## src/rtl/pattern_detect_pkg.sv

```systemverilog
// Shared constants and parameter legality check for the multi-channel pattern detector.
package pattern_detect_pkg;

  localparam int MAX_CHANNELS = 32;
  localparam int MAX_PAT_LEN  = 32;

  localparam logic [3:0] PAT_DEFAULT_4 = 4'b1011;

  function automatic bit params_ok(input int channels, input int pat_len, input int cnt_w);
    return (channels >= 1) && (channels <= MAX_CHANNELS) &&
           (pat_len >= 2) && (pat_len <= MAX_PAT_LEN) &&
           (cnt_w >= 1);
  endfunction

endpackage

```

## src/rtl/pattern_detect_if.sv

```systemverilog
// Sample/config inputs and match outputs of the detector, bundled for one-port hookup.
// Handshake: din is consumed only in cycles where din_vld is 1; there is no ready, the detector always accepts.
interface pattern_detect_if #(
  parameter int CHANNELS = 4,
  parameter int PAT_LEN  = 4,
  parameter int CNT_W    = 8
);
  logic [CHANNELS-1:0]       din;
  logic                      din_vld;
  logic [PAT_LEN-1:0]        pattern;
  logic [PAT_LEN-1:0]        mask;
  logic                      overlap_en;
  logic                      clr;
  logic [CHANNELS-1:0]       match;
  logic [CHANNELS*CNT_W-1:0] match_cnt;
  logic                      any_seen;

  modport master (
    output din, din_vld, pattern, mask, overlap_en, clr,
    input  match, match_cnt, any_seen
  );

  modport slave (
    input  din, din_vld, pattern, mask, overlap_en, clr,
    output match, match_cnt, any_seen
  );
endinterface

```

## src/rtl/pattern_detect_chan.sv

```systemverilog
// One detector lane: history shift register, warm-up fill counter, masked compare,
// registered match pulse and saturating match counter.
module pattern_detect_chan #(
  parameter int PAT_LEN = 4,
  parameter int CNT_W   = 8
) (
  input  logic               clk_i,
  input  logic               rst_i,
  input  logic               clr_i,
  input  logic               din_i,
  input  logic               din_vld_i,
  input  logic [PAT_LEN-1:0] pattern_i,
  input  logic [PAT_LEN-1:0] mask_i,
  input  logic               overlap_en_i,
  output logic               hit_o,
  output logic               match_o,
  output logic [CNT_W-1:0]   cnt_o
);
  localparam int FILL_W = $clog2(PAT_LEN + 1);
  localparam logic [FILL_W-1:0] FILL_MAX  = FILL_W'(PAT_LEN);
  localparam logic [FILL_W-1:0] FILL_LAST = FILL_W'(PAT_LEN - 1);
  localparam logic [CNT_W-1:0]  CNT_MAX   = '1;

  logic [PAT_LEN-1:0] hist_q, hist_d, next_hist;
  logic [FILL_W-1:0]  fill_q, fill_d;
  logic [CNT_W-1:0]   cnt_q, cnt_d;
  logic               match_q;
  logic               warm;
  logic               hit;

  assign next_hist = {hist_q[PAT_LEN-2:0], din_i};
  // Warm when the current sample completes a full window.
  assign warm      = (fill_q >= FILL_LAST);
  assign hit       = din_vld_i & ~clr_i & warm & (((next_hist ^ pattern_i) & mask_i) == '0);

  always_comb begin
    hist_d = hist_q;
    fill_d = fill_q;
    cnt_d  = cnt_q;
    if (din_vld_i) begin
      hist_d = next_hist;
      if (hit && !overlap_en_i) begin
        fill_d = '0;
      end else if (fill_q != FILL_MAX) begin
        fill_d = fill_q + 1'b1;
      end
    end
    if (hit && (cnt_q != CNT_MAX)) begin
      cnt_d = cnt_q + 1'b1;
    end
  end

  always_ff @(posedge clk_i) begin
    if (rst_i || clr_i) begin
      hist_q  <= '0;
      fill_q  <= '0;
      cnt_q   <= '0;
      match_q <= 1'b0;
    end else begin
      hist_q  <= hist_d;
      fill_q  <= fill_d;
      cnt_q   <= cnt_d;
      match_q <= hit;
    end
  end

  assign hit_o   = hit;
  assign match_o = match_q;
  assign cnt_o   = cnt_q;
endmodule

```

## src/rtl/pattern_detect.sv

```systemverilog
// Multi-channel serial pattern detector top: one lane per channel plus a sticky any-match flag.
module pattern_detect
  import pattern_detect_pkg::*;
#(
  parameter int CHANNELS = 4,
  parameter int PAT_LEN  = 4,
  parameter int CNT_W    = 8
) (
  input  logic         clk,
  input  logic         rst,
  pattern_detect_if.slave bus
);
  if (!params_ok(CHANNELS, PAT_LEN, CNT_W)) begin : g_bad_params
    $error("pattern_detect: illegal CHANNELS/PAT_LEN/CNT_W");
  end

  logic [CHANNELS-1:0]       hit;
  logic [CHANNELS-1:0]       match_all;
  logic [CHANNELS*CNT_W-1:0] cnt_all;
  logic                      any_seen_q;

  for (genvar g = 0; g < CHANNELS; g++) begin : g_chan
    pattern_detect_chan #(
      .PAT_LEN (PAT_LEN),
      .CNT_W   (CNT_W)
    ) u_chan (
      .clk_i        (clk),
      .rst_i        (rst),
      .clr_i        (bus.clr),
      .din_i        (bus.din[g]),
      .din_vld_i    (bus.din_vld),
      .pattern_i    (bus.pattern),
      .mask_i       (bus.mask),
      .overlap_en_i (bus.overlap_en),
      .hit_o        (hit[g]),
      .match_o      (match_all[g]),
      .cnt_o        (cnt_all[g*CNT_W +: CNT_W])
    );
  end

  // hit is already suppressed by clr inside each lane.
  always_ff @(posedge clk) begin
    if (rst || bus.clr) begin
      any_seen_q <= 1'b0;
    end else if (|hit) begin
      any_seen_q <= 1'b1;
    end
  end

  assign bus.match     = match_all;
  assign bus.match_cnt = cnt_all;
  assign bus.any_seen  = any_seen_q;
endmodule

```

## src/flat_wrapper.sv

```systemverilog
// flat-port wrapper written by rule: the top's interface ports become plain ports
module pattern_detect_flat import pattern_detect_pkg::*;
#(
  parameter int CHANNELS = 4,
  parameter int PAT_LEN  = 4,
  parameter int CNT_W    = 8
)
  (clk, rst, bus_din, bus_din_vld, bus_pattern, bus_mask, bus_overlap_en, bus_clr, bus_match, bus_match_cnt, bus_any_seen);
  pattern_detect_if #(.CHANNELS(CHANNELS), .PAT_LEN(PAT_LEN), .CNT_W(CNT_W)) bus_i ();
  input  logic clk;
  input  logic rst;
  input wire logic [$bits(bus_i.din)-1:0] bus_din;
  input wire logic [$bits(bus_i.din_vld)-1:0] bus_din_vld;
  input wire logic [$bits(bus_i.pattern)-1:0] bus_pattern;
  input wire logic [$bits(bus_i.mask)-1:0] bus_mask;
  input wire logic [$bits(bus_i.overlap_en)-1:0] bus_overlap_en;
  input wire logic [$bits(bus_i.clr)-1:0] bus_clr;
  output wire logic [$bits(bus_i.match)-1:0] bus_match;
  output wire logic [$bits(bus_i.match_cnt)-1:0] bus_match_cnt;
  output wire logic [$bits(bus_i.any_seen)-1:0] bus_any_seen;
  assign bus_i.din = bus_din;
  assign bus_i.din_vld = bus_din_vld;
  assign bus_i.pattern = bus_pattern;
  assign bus_i.mask = bus_mask;
  assign bus_i.overlap_en = bus_overlap_en;
  assign bus_i.clr = bus_clr;
  assign bus_match = bus_i.match;
  assign bus_match_cnt = bus_i.match_cnt;
  assign bus_any_seen = bus_i.any_seen;
  pattern_detect #(.CHANNELS(CHANNELS), .PAT_LEN(PAT_LEN), .CNT_W(CNT_W)) u_core (.clk(clk), .rst(rst), .bus(bus_i));
endmodule
```

## config.mk

```make
export PLATFORM = ihp-sg13g2
export DESIGN_NAME = pattern_detect_flat
export DESIGN_NICKNAME = d
export VERILOG_FILES = /design/src/rtl/pattern_detect_pkg.sv /design/src/rtl/pattern_detect_if.sv /design/src/rtl/pattern_detect_chan.sv /design/src/rtl/pattern_detect.sv /design/src/flat_wrapper.sv
export SDC_FILE = /design/constraint.sdc
export NUM_CORES = 1
export LEC_CHECK = 0
export BUFFER_PORTS_ARGS = -buffer_cell sg13g2_buf_2
export CORE_MARGIN = 20
export CORE_UTILIZATION = 23
export CTS_BUF_LIST = sg13g2_buf_16
export DETAILED_ROUTE_END_ITERATION = 10
export GPL_TIMING_DRIVEN = 0
export HOLD_SLACK_MARGIN = 0.15
export PLACE_DENSITY = 0.37
export SLEW_MARGIN = 25
export SYNTH_ARGS = -nofsm -noshare
export SYNTH_HDL_FRONTEND = slang
export SYNTH_SLANG_ARGS = --single-unit
```

## constraint.sdc

```tcl
create_clock -name clk -period 2.7 [get_ports clk]
set_clock_uncertainty 0.15 [all_clocks]
set_input_delay 0.54 -clock clk [delete_from_list [all_inputs] [get_ports clk]]
set_output_delay 0.54 -clock clk [all_outputs]
set_load 0.02 [all_outputs]
```

Word-level counts from Yosys, hierarchy flattened
Cells that the tools add are included.
{"block": "word_totals", "output_inout_bits": 37, "latch_bits": 0, "mem_bits_rw": 0, "ff_bits": 61, "mem_count": 0, "romBits": 0, "elab_cells": 86, "in_bits": 17}
{"block": "op_classes", "n_lt_le_gt_ge": 4, "bitwise": 18, "n_div": 0, "n_mul": 0, "n_eq_ne": 8, "shift": 0, "n_reduce_logical": 23, "addsub": 8, "mux": 8}
{"cell": "$add A8 B1 Y8 const B", "n": 4}
{"cell": "$ne A8 B8 Y1 const B", "n": 4}
{"cell": "$mux W3", "n": 8}
{"cell": "$and A4 B4 Y4", "n": 4}
{"cell": "$logic_not A4 Y1", "n": 4}
{"cell": "$xor A4 B4 Y4", "n": 4}
{"cell": "$add A3 B1 Y3 const B", "n": 4}
{"cell": "$ge A3 B2 Y1 const B", "n": 4}
{"cell": "$ne A3 B3 Y1 const B", "n": 4}
{"cell": "$and A1 B1 Y1", "n": 9}
{"cell": "$logic_and A1 B1 Y1", "n": 8}
{"cell": "$reduce_and A2 Y1", "n": 4}
{"cell": "$reduce_bool A2 Y1", "n": 4}
{"cell": "$reduce_or A4 Y1", "n": 1}
{"cell": "$logic_not A1 Y1", "n": 1}
{"cell": "$logic_or A1 B1 Y1", "n": 1}
{"cell": "$not A1 Y1", "n": 1}

Logic depth before layout (Yosys ltp)
{"block": "logic_depth", "word_depth": 7, "mapped_depth": 7, "depth_no_buf": 5}

Cells and area by module
Synthesis repeated with hierarchy kept, for this count alone.
{"block": "hier_totals", "hier_cells": 370, "area_unflattened_um2": 5936.6}
{"module": "pattern_detect_chan", "cells_each": 91, "seq_area_each_um2": 734.8, "area_each_um2": 1458.7, "instances": 4}
{"module": "pattern_detect", "cells_each": 6, "seq_area_each_um2": 49.0, "area_each_um2": 101.6, "instances": 1}

Least setup slack after synthesis
Ideal clock, no wire load.
{"block": "synth_path", "path_type": "input to register", "startpoint": "input port bus_din[1]", "endpoint": "register u_core.g_chan[1].u_chan.cnt_q[4]", "setup_slack_ns": 1.165, "cell_stages": 6, "required_time_ns": 2.424, "setup_time_ns": 0.126, "arrival_ns": 1.259, "n_path_buf": 1, "cell_sequence": "xor2_1 > a221oi_1 > nand4_1 > buf_4 > or3_1 > a21oi_2"}
{"block": "synth_via", "elab_chain_cells": 5}
{"element": "start, declared", "line": "flat_wrapper.sv:12", "rtl": "input wire logic [$bits(bus_i.din)-1:0] bus_din;"}
{"element": "$xor A4 B4 Y4", "line": "pattern_detect_chan.sv:34", "rtl": "assign hit = din_vld_i & ~clr_i & warm & (((next_hist ^ pattern_i) & mask_i) == '0);"}
{"element": "$and A4 B4 Y4", "line": "pattern_detect_chan.sv:34"}
{"element": "$logic_not A4 Y1", "line": "pattern_detect_chan.sv:34"}
{"element": "$and A1 B1 Y1", "line": "pattern_detect_chan.sv:34"}
{"element": "$logic_and A1 B1 Y1", "line": "pattern_detect_chan.sv:48", "rtl": "if (hit && (cnt_q != CNT_MAX)) begin"}
{"element": "end signal, assigned", "line": "pattern_detect_chan.sv:62", "rtl": "cnt_q <= cnt_d;"}
{"element": "end, declared", "line": "pattern_detect_chan.sv:26", "rtl": "logic [CNT_W-1:0] cnt_q, cnt_d;"}
No other way between the ends.
A chain may end at the register's enable or synchronous reset.

Worst setup path after layout
{"block": "layout_path", "startpoint": "input port bus_pattern[0]", "endpoint": "register u_core.g_chan[1].u_chan.cnt_q[1]"}
{"block": "layout_via", "elab_chain_cells": 5}
{"element": "start, declared", "line": "flat_wrapper.sv:14", "rtl": "input wire logic [$bits(bus_i.pattern)-1:0] bus_pattern;"}
{"element": "$xor A4 B4 Y4", "line": "pattern_detect_chan.sv:34"}
{"element": "$and A4 B4 Y4", "line": "pattern_detect_chan.sv:34"}
{"element": "$logic_not A4 Y1", "line": "pattern_detect_chan.sv:34"}
{"element": "$and A1 B1 Y1", "line": "pattern_detect_chan.sv:34"}
{"element": "$logic_and A1 B1 Y1", "line": "pattern_detect_chan.sv:48"}
No other way between the ends.

==> results.sh <==
export IMPL_outcome="finished with violations"
export IMPL_violations="fanout limit"
export IMPL_p_comb_share_pct=3.0
export IMPL_critPathRequiredTime_ps=2630
export IMPL_cts_resized=0
export IMPL_place_area_um2=6930
export IMPL_end_kind="flop"
export IMPL_hpwlAfterDp_um=10800
export IMPL_seqPwrFrac_pct=48.2
export IMPL_grt_ovfl_total=0
export IMPL_vias=2876
export IMPL_r2r_end="u_core.g_chan[0].u_chan.cnt_o[3]"
export IMPL_critPathKind="in2reg"
export IMPL_drt_first_pass_iters=4
export IMPL_start_util_pct=23.9
export IMPL_min_to="u_core.bus.any_seen"
export IMPL_rr_worst_depth=7
export IMPL_fin_area_um2=7720
export IMPL_period_minus_slack_ps=1710
export IMPL_n_tap_cell=0
export IMPL_intPower_uw=2160
export IMPL_dieArea_um2=40300
export IMPL_power_leakage_uw=1.10
export IMPL_crit_chain="buf_2 > xor2_1 > a221oi_1 > nand4_1 > buf_4 > buf_1 > or3_1 > a21oi_2"
export IMPL_path_clk_slew_ps=20
export IMPL_clock_latency_ps=210
export IMPL_fin_setup_tns_ps=0
export IMPL_drive_gt1_share_pct=15.4
export IMPL_area_sequential_um2=2990
export IMPL_antenna_found_initial=0
export IMPL_drv_fanout=1
export IMPL_place_ws_ps=757
export IMPL_root_buffer="buf_16"
export IMPL_whs_path_depth=2
export IMPL_multi_input_area_um2=2670
export IMPL_synth_cell_area_um2=5940
export IMPL_yosysSeqAreaShare_pct=50.3
export IMPL_reg2reg_from="u_core.g_chan[0].u_chan.fill_q[1]"
export IMPL_cts_buffers_inserted=17
export IMPL_crit_family="buffers and inverters"
export IMPL_io_pins=54
export IMPL_grt_max_degree=17
export IMPL_ys_types=26
export IMPL_critPathSlowestCell="a221oi_1"
export IMPL_final_setup_viol_count=0
export IMPL_slew_headroom_pct=88.2
export IMPL_fmax_mhz=584
export IMPL_hold_viol=0
export IMPL_ir_drop_mv=21.5
export IMPL_drv_slew=0
export IMPL_routabilityCongestion=0.526
export IMPL_wl_um=13900
export IMPL_drcViolationCount=0
export IMPL_startpoint_type="input port"
export IMPL_fillers=1708
export IMPL_powerDensity_nw_per_um2=332
export IMPL_sw_frac_of_total_pct=15.6
export IMPL_cts_max_level=4
export IMPL_grt_pass1_wl_um=21400
export IMPL_grt_use_total_pct=4.88
export IMPL_tightest_slew_ps=295
export IMPL_clock_sinks=61
export IMPL_cts_tree="done"
export IMPL_final_antenna_net_count=0
export IMPL_p_total_uw=2570
export IMPL_routedWlPerCell_um=27.1
export IMPL_vias_per_cell=5.62
export IMPL_clk_path_buf_depth=2
export IMPL_cp_max_fo=8
export IMPL_hold_start="u_core.bus.any_seen"
export IMPL_period_share_pct=63.4
export IMPL_synthCells=368
export IMPL_cts_hold_buf=0
export IMPL_syn2layout_area_growth_pct=30.0
export IMPL_coreArea_um2=24800
export IMPL_cp_arrival_ps=1650
export IMPL_diodes=0
export IMPL_grt_pass1_vias=3061
export IMPL_layout_nets=528
export IMPL_avgSynthCellArea_um2=16.1
export IMPL_hp_class="reg2reg"
export IMPL_crit_buf_inv=3
export IMPL_rows=41
export IMPL_die_w_um=201
export IMPL_ys_ff_latch=61
export IMPL_setup_ws_ps=987
export IMPL_drt_iter0_markers=114
export IMPL_yosys_warnings=1
export IMPL_rsz0062_at_grt="no"
export IMPL_port_buffers=52
export IMPL_post_cts_setup_buffers=0
export IMPL_p_sw_uw=401
export IMPL_cap_violations=0
export IMPL_max_stage_delay_ps=250
export IMPL_clkPwrFrac_pct=48.8
export IMPL_r2r_slack_ps=1150
export IMPL_die_h_um=201
[cell usage after synthesis]
cell | n | share of area, %
dfrbpq_1 | 61 | 50
nand2_1 | 45 | 5.5
a21oi_1 | 42 | 6.4
o21ai_1 | 31 | 4.7
nor2_1 | 23 | 2.8
nor3_1 | 19 | 2.9
xor2_1 | 16 | 3.9
buf_1 | 15 | 1.8
inv_1 | 15 | 1.4
or3_1 | 15 | 3.2
and2_1 | 12 | 1.8
nand3_1 | 12 | 1.8
nand4_1 | 11 | 2.0
nor4_1 | 9 | 1.6
and3_1 | 8 | 1.7
and4_1 | 8 | 2.0
a21oi_2 | 4 | 0.98
a221oi_1 | 4 | 0.98
a22oi_1 | 4 | 0.73
buf_4 | 4 | 0.98
xnor2_1 | 4 | 0.98
nand3b_1 | 2 | 0.43
buf_8 | 1 | 0.40
nand2b_2 | 1 | 0.24
or2_1 | 1 | 0.15
tiehi | 1 | 0.12
[state kept, by name, indices dropped and copies added (netlist names)]
signal,flops
u_core.g_chan.u_chan.cnt_o,32
u_core.g_chan.u_chan.hist_q,12
u_core.g_chan.u_chan.match_o,4
u_core.g_chan.u_chan.fill_q,12
u_core.bus.any_seen,1
[layer usage]
metal | vias to the layer above | global-route usage [%] | part of all wire [%] | wire, µm
Metal5 | - | 0 | 0 | 0
Metal4 | 0 | 0 | 0.22 | 31
Metal3 | 14 | 8.44 | 47 | 6540
Metal2 | 1285 | 11.4 | 53 | 7290
Metal1 | 1577 | - | - | -
[per-stage QoR]
| step | cells | hold slack [ps] | util (%) |
|---|---|---|---|
| floorplan | 428 | 134 | - |
| global route | 512 | 181 | 31.1 |
| CTS | 512 | 158 | 31.1 |
| finish | 512 | 150 | 31.1 |
| detailed placement | 492 | 151 | 27.9 |
| global placement | 480 | 146 | 27.6 |
[area by class of cell]
type	instances	area share, %
clock inverters	3	0.212
plain buffers	20	2.47
flip-flops and latches	61	38.7
inverters	15	1.06
repair buffers	64	7.24
multi-input cells	271	34.6
tie cells	61	5.73
clock buffers	17	9.99
[worst reg2reg max path: stages, from the launching register on]
cell      delay [ps]
dfrbpq_1         230
nand2_1          120
a221oi_1         280
nand4_1          160
buf_4            110
buf_1            140
or3_1            160
a21oi_1           70
[cell usage in the layout, fill, tap and decap left out, types with 8 or more instances in the layout]
cell type and instances:
a21oi_1 42, and2_1 12, and3_1 8, and4_1 8
buf_1 27, buf_16 17, buf_2 52, dfrbpq_1 61
inv_1 18, nand2_1 45, nand3_1 12, nand4_1 11
nor2_1 23, nor3_1 19, nor4_1 9, o21ai_1 31
or3_1 15, tiehi 61, xor2_1 16
[worst max-delay path by stage]
stage,from,endpoint,depth (start not counted),slack (ps)
floorplan,bus_din[1],u_core.g_chan[1].u_chan.cnt_o[4],6,1170
global placement,bus_pattern[3],u_core.g_chan[0].u_chan.fill_q[0],6,760
detailed placement,bus_pattern[3],u_core.g_chan[3].u_chan.cnt_o[7],6,760
CTS,bus_pattern[0],u_core.g_chan[1].u_chan.cnt_o[1],8,990
global route,bus_pattern[0],u_core.g_chan[1].u_chan.cnt_o[1],8,890
finish,bus_pattern[0],u_core.g_chan[1].u_chan.cnt_o[1],8,990
[power groups by stage]
| stage | sequential [µW] | combinational [µW] | clock, µW |
|---|---|---|---|
| 2_1_floorplan | 1240 | 42.4 | 0 |
| 3_3_place_gp | 1250 | 74.2 | 0 |
| 3_5_place_dp | 1250 | 78.1 | 0 |
| 4_1_cts | 1240 | 78.5 | 1280 |
| 5_1_grt | 1240 | 89.3 | 1310 |
| 6_report | 1240 | 77.7 | 1250 |
[cell families (layout without fill, tap and decap cells)]
family / count (synthesis) / in the layout / synth area share [%]
DFF: 61 / 61 / 50.3
other: 1 / 61 / 0.122
AOI/OAI and AO/OA: 85 / 85 / 13.8
and+or+nand+nor: 166 / 166 / 26.2
xor gates and xnor gates: 20 / 20 / 4.89
buffers and inverters: 35 / 119 / 4.58
Power figures use the tool's default switching activity.
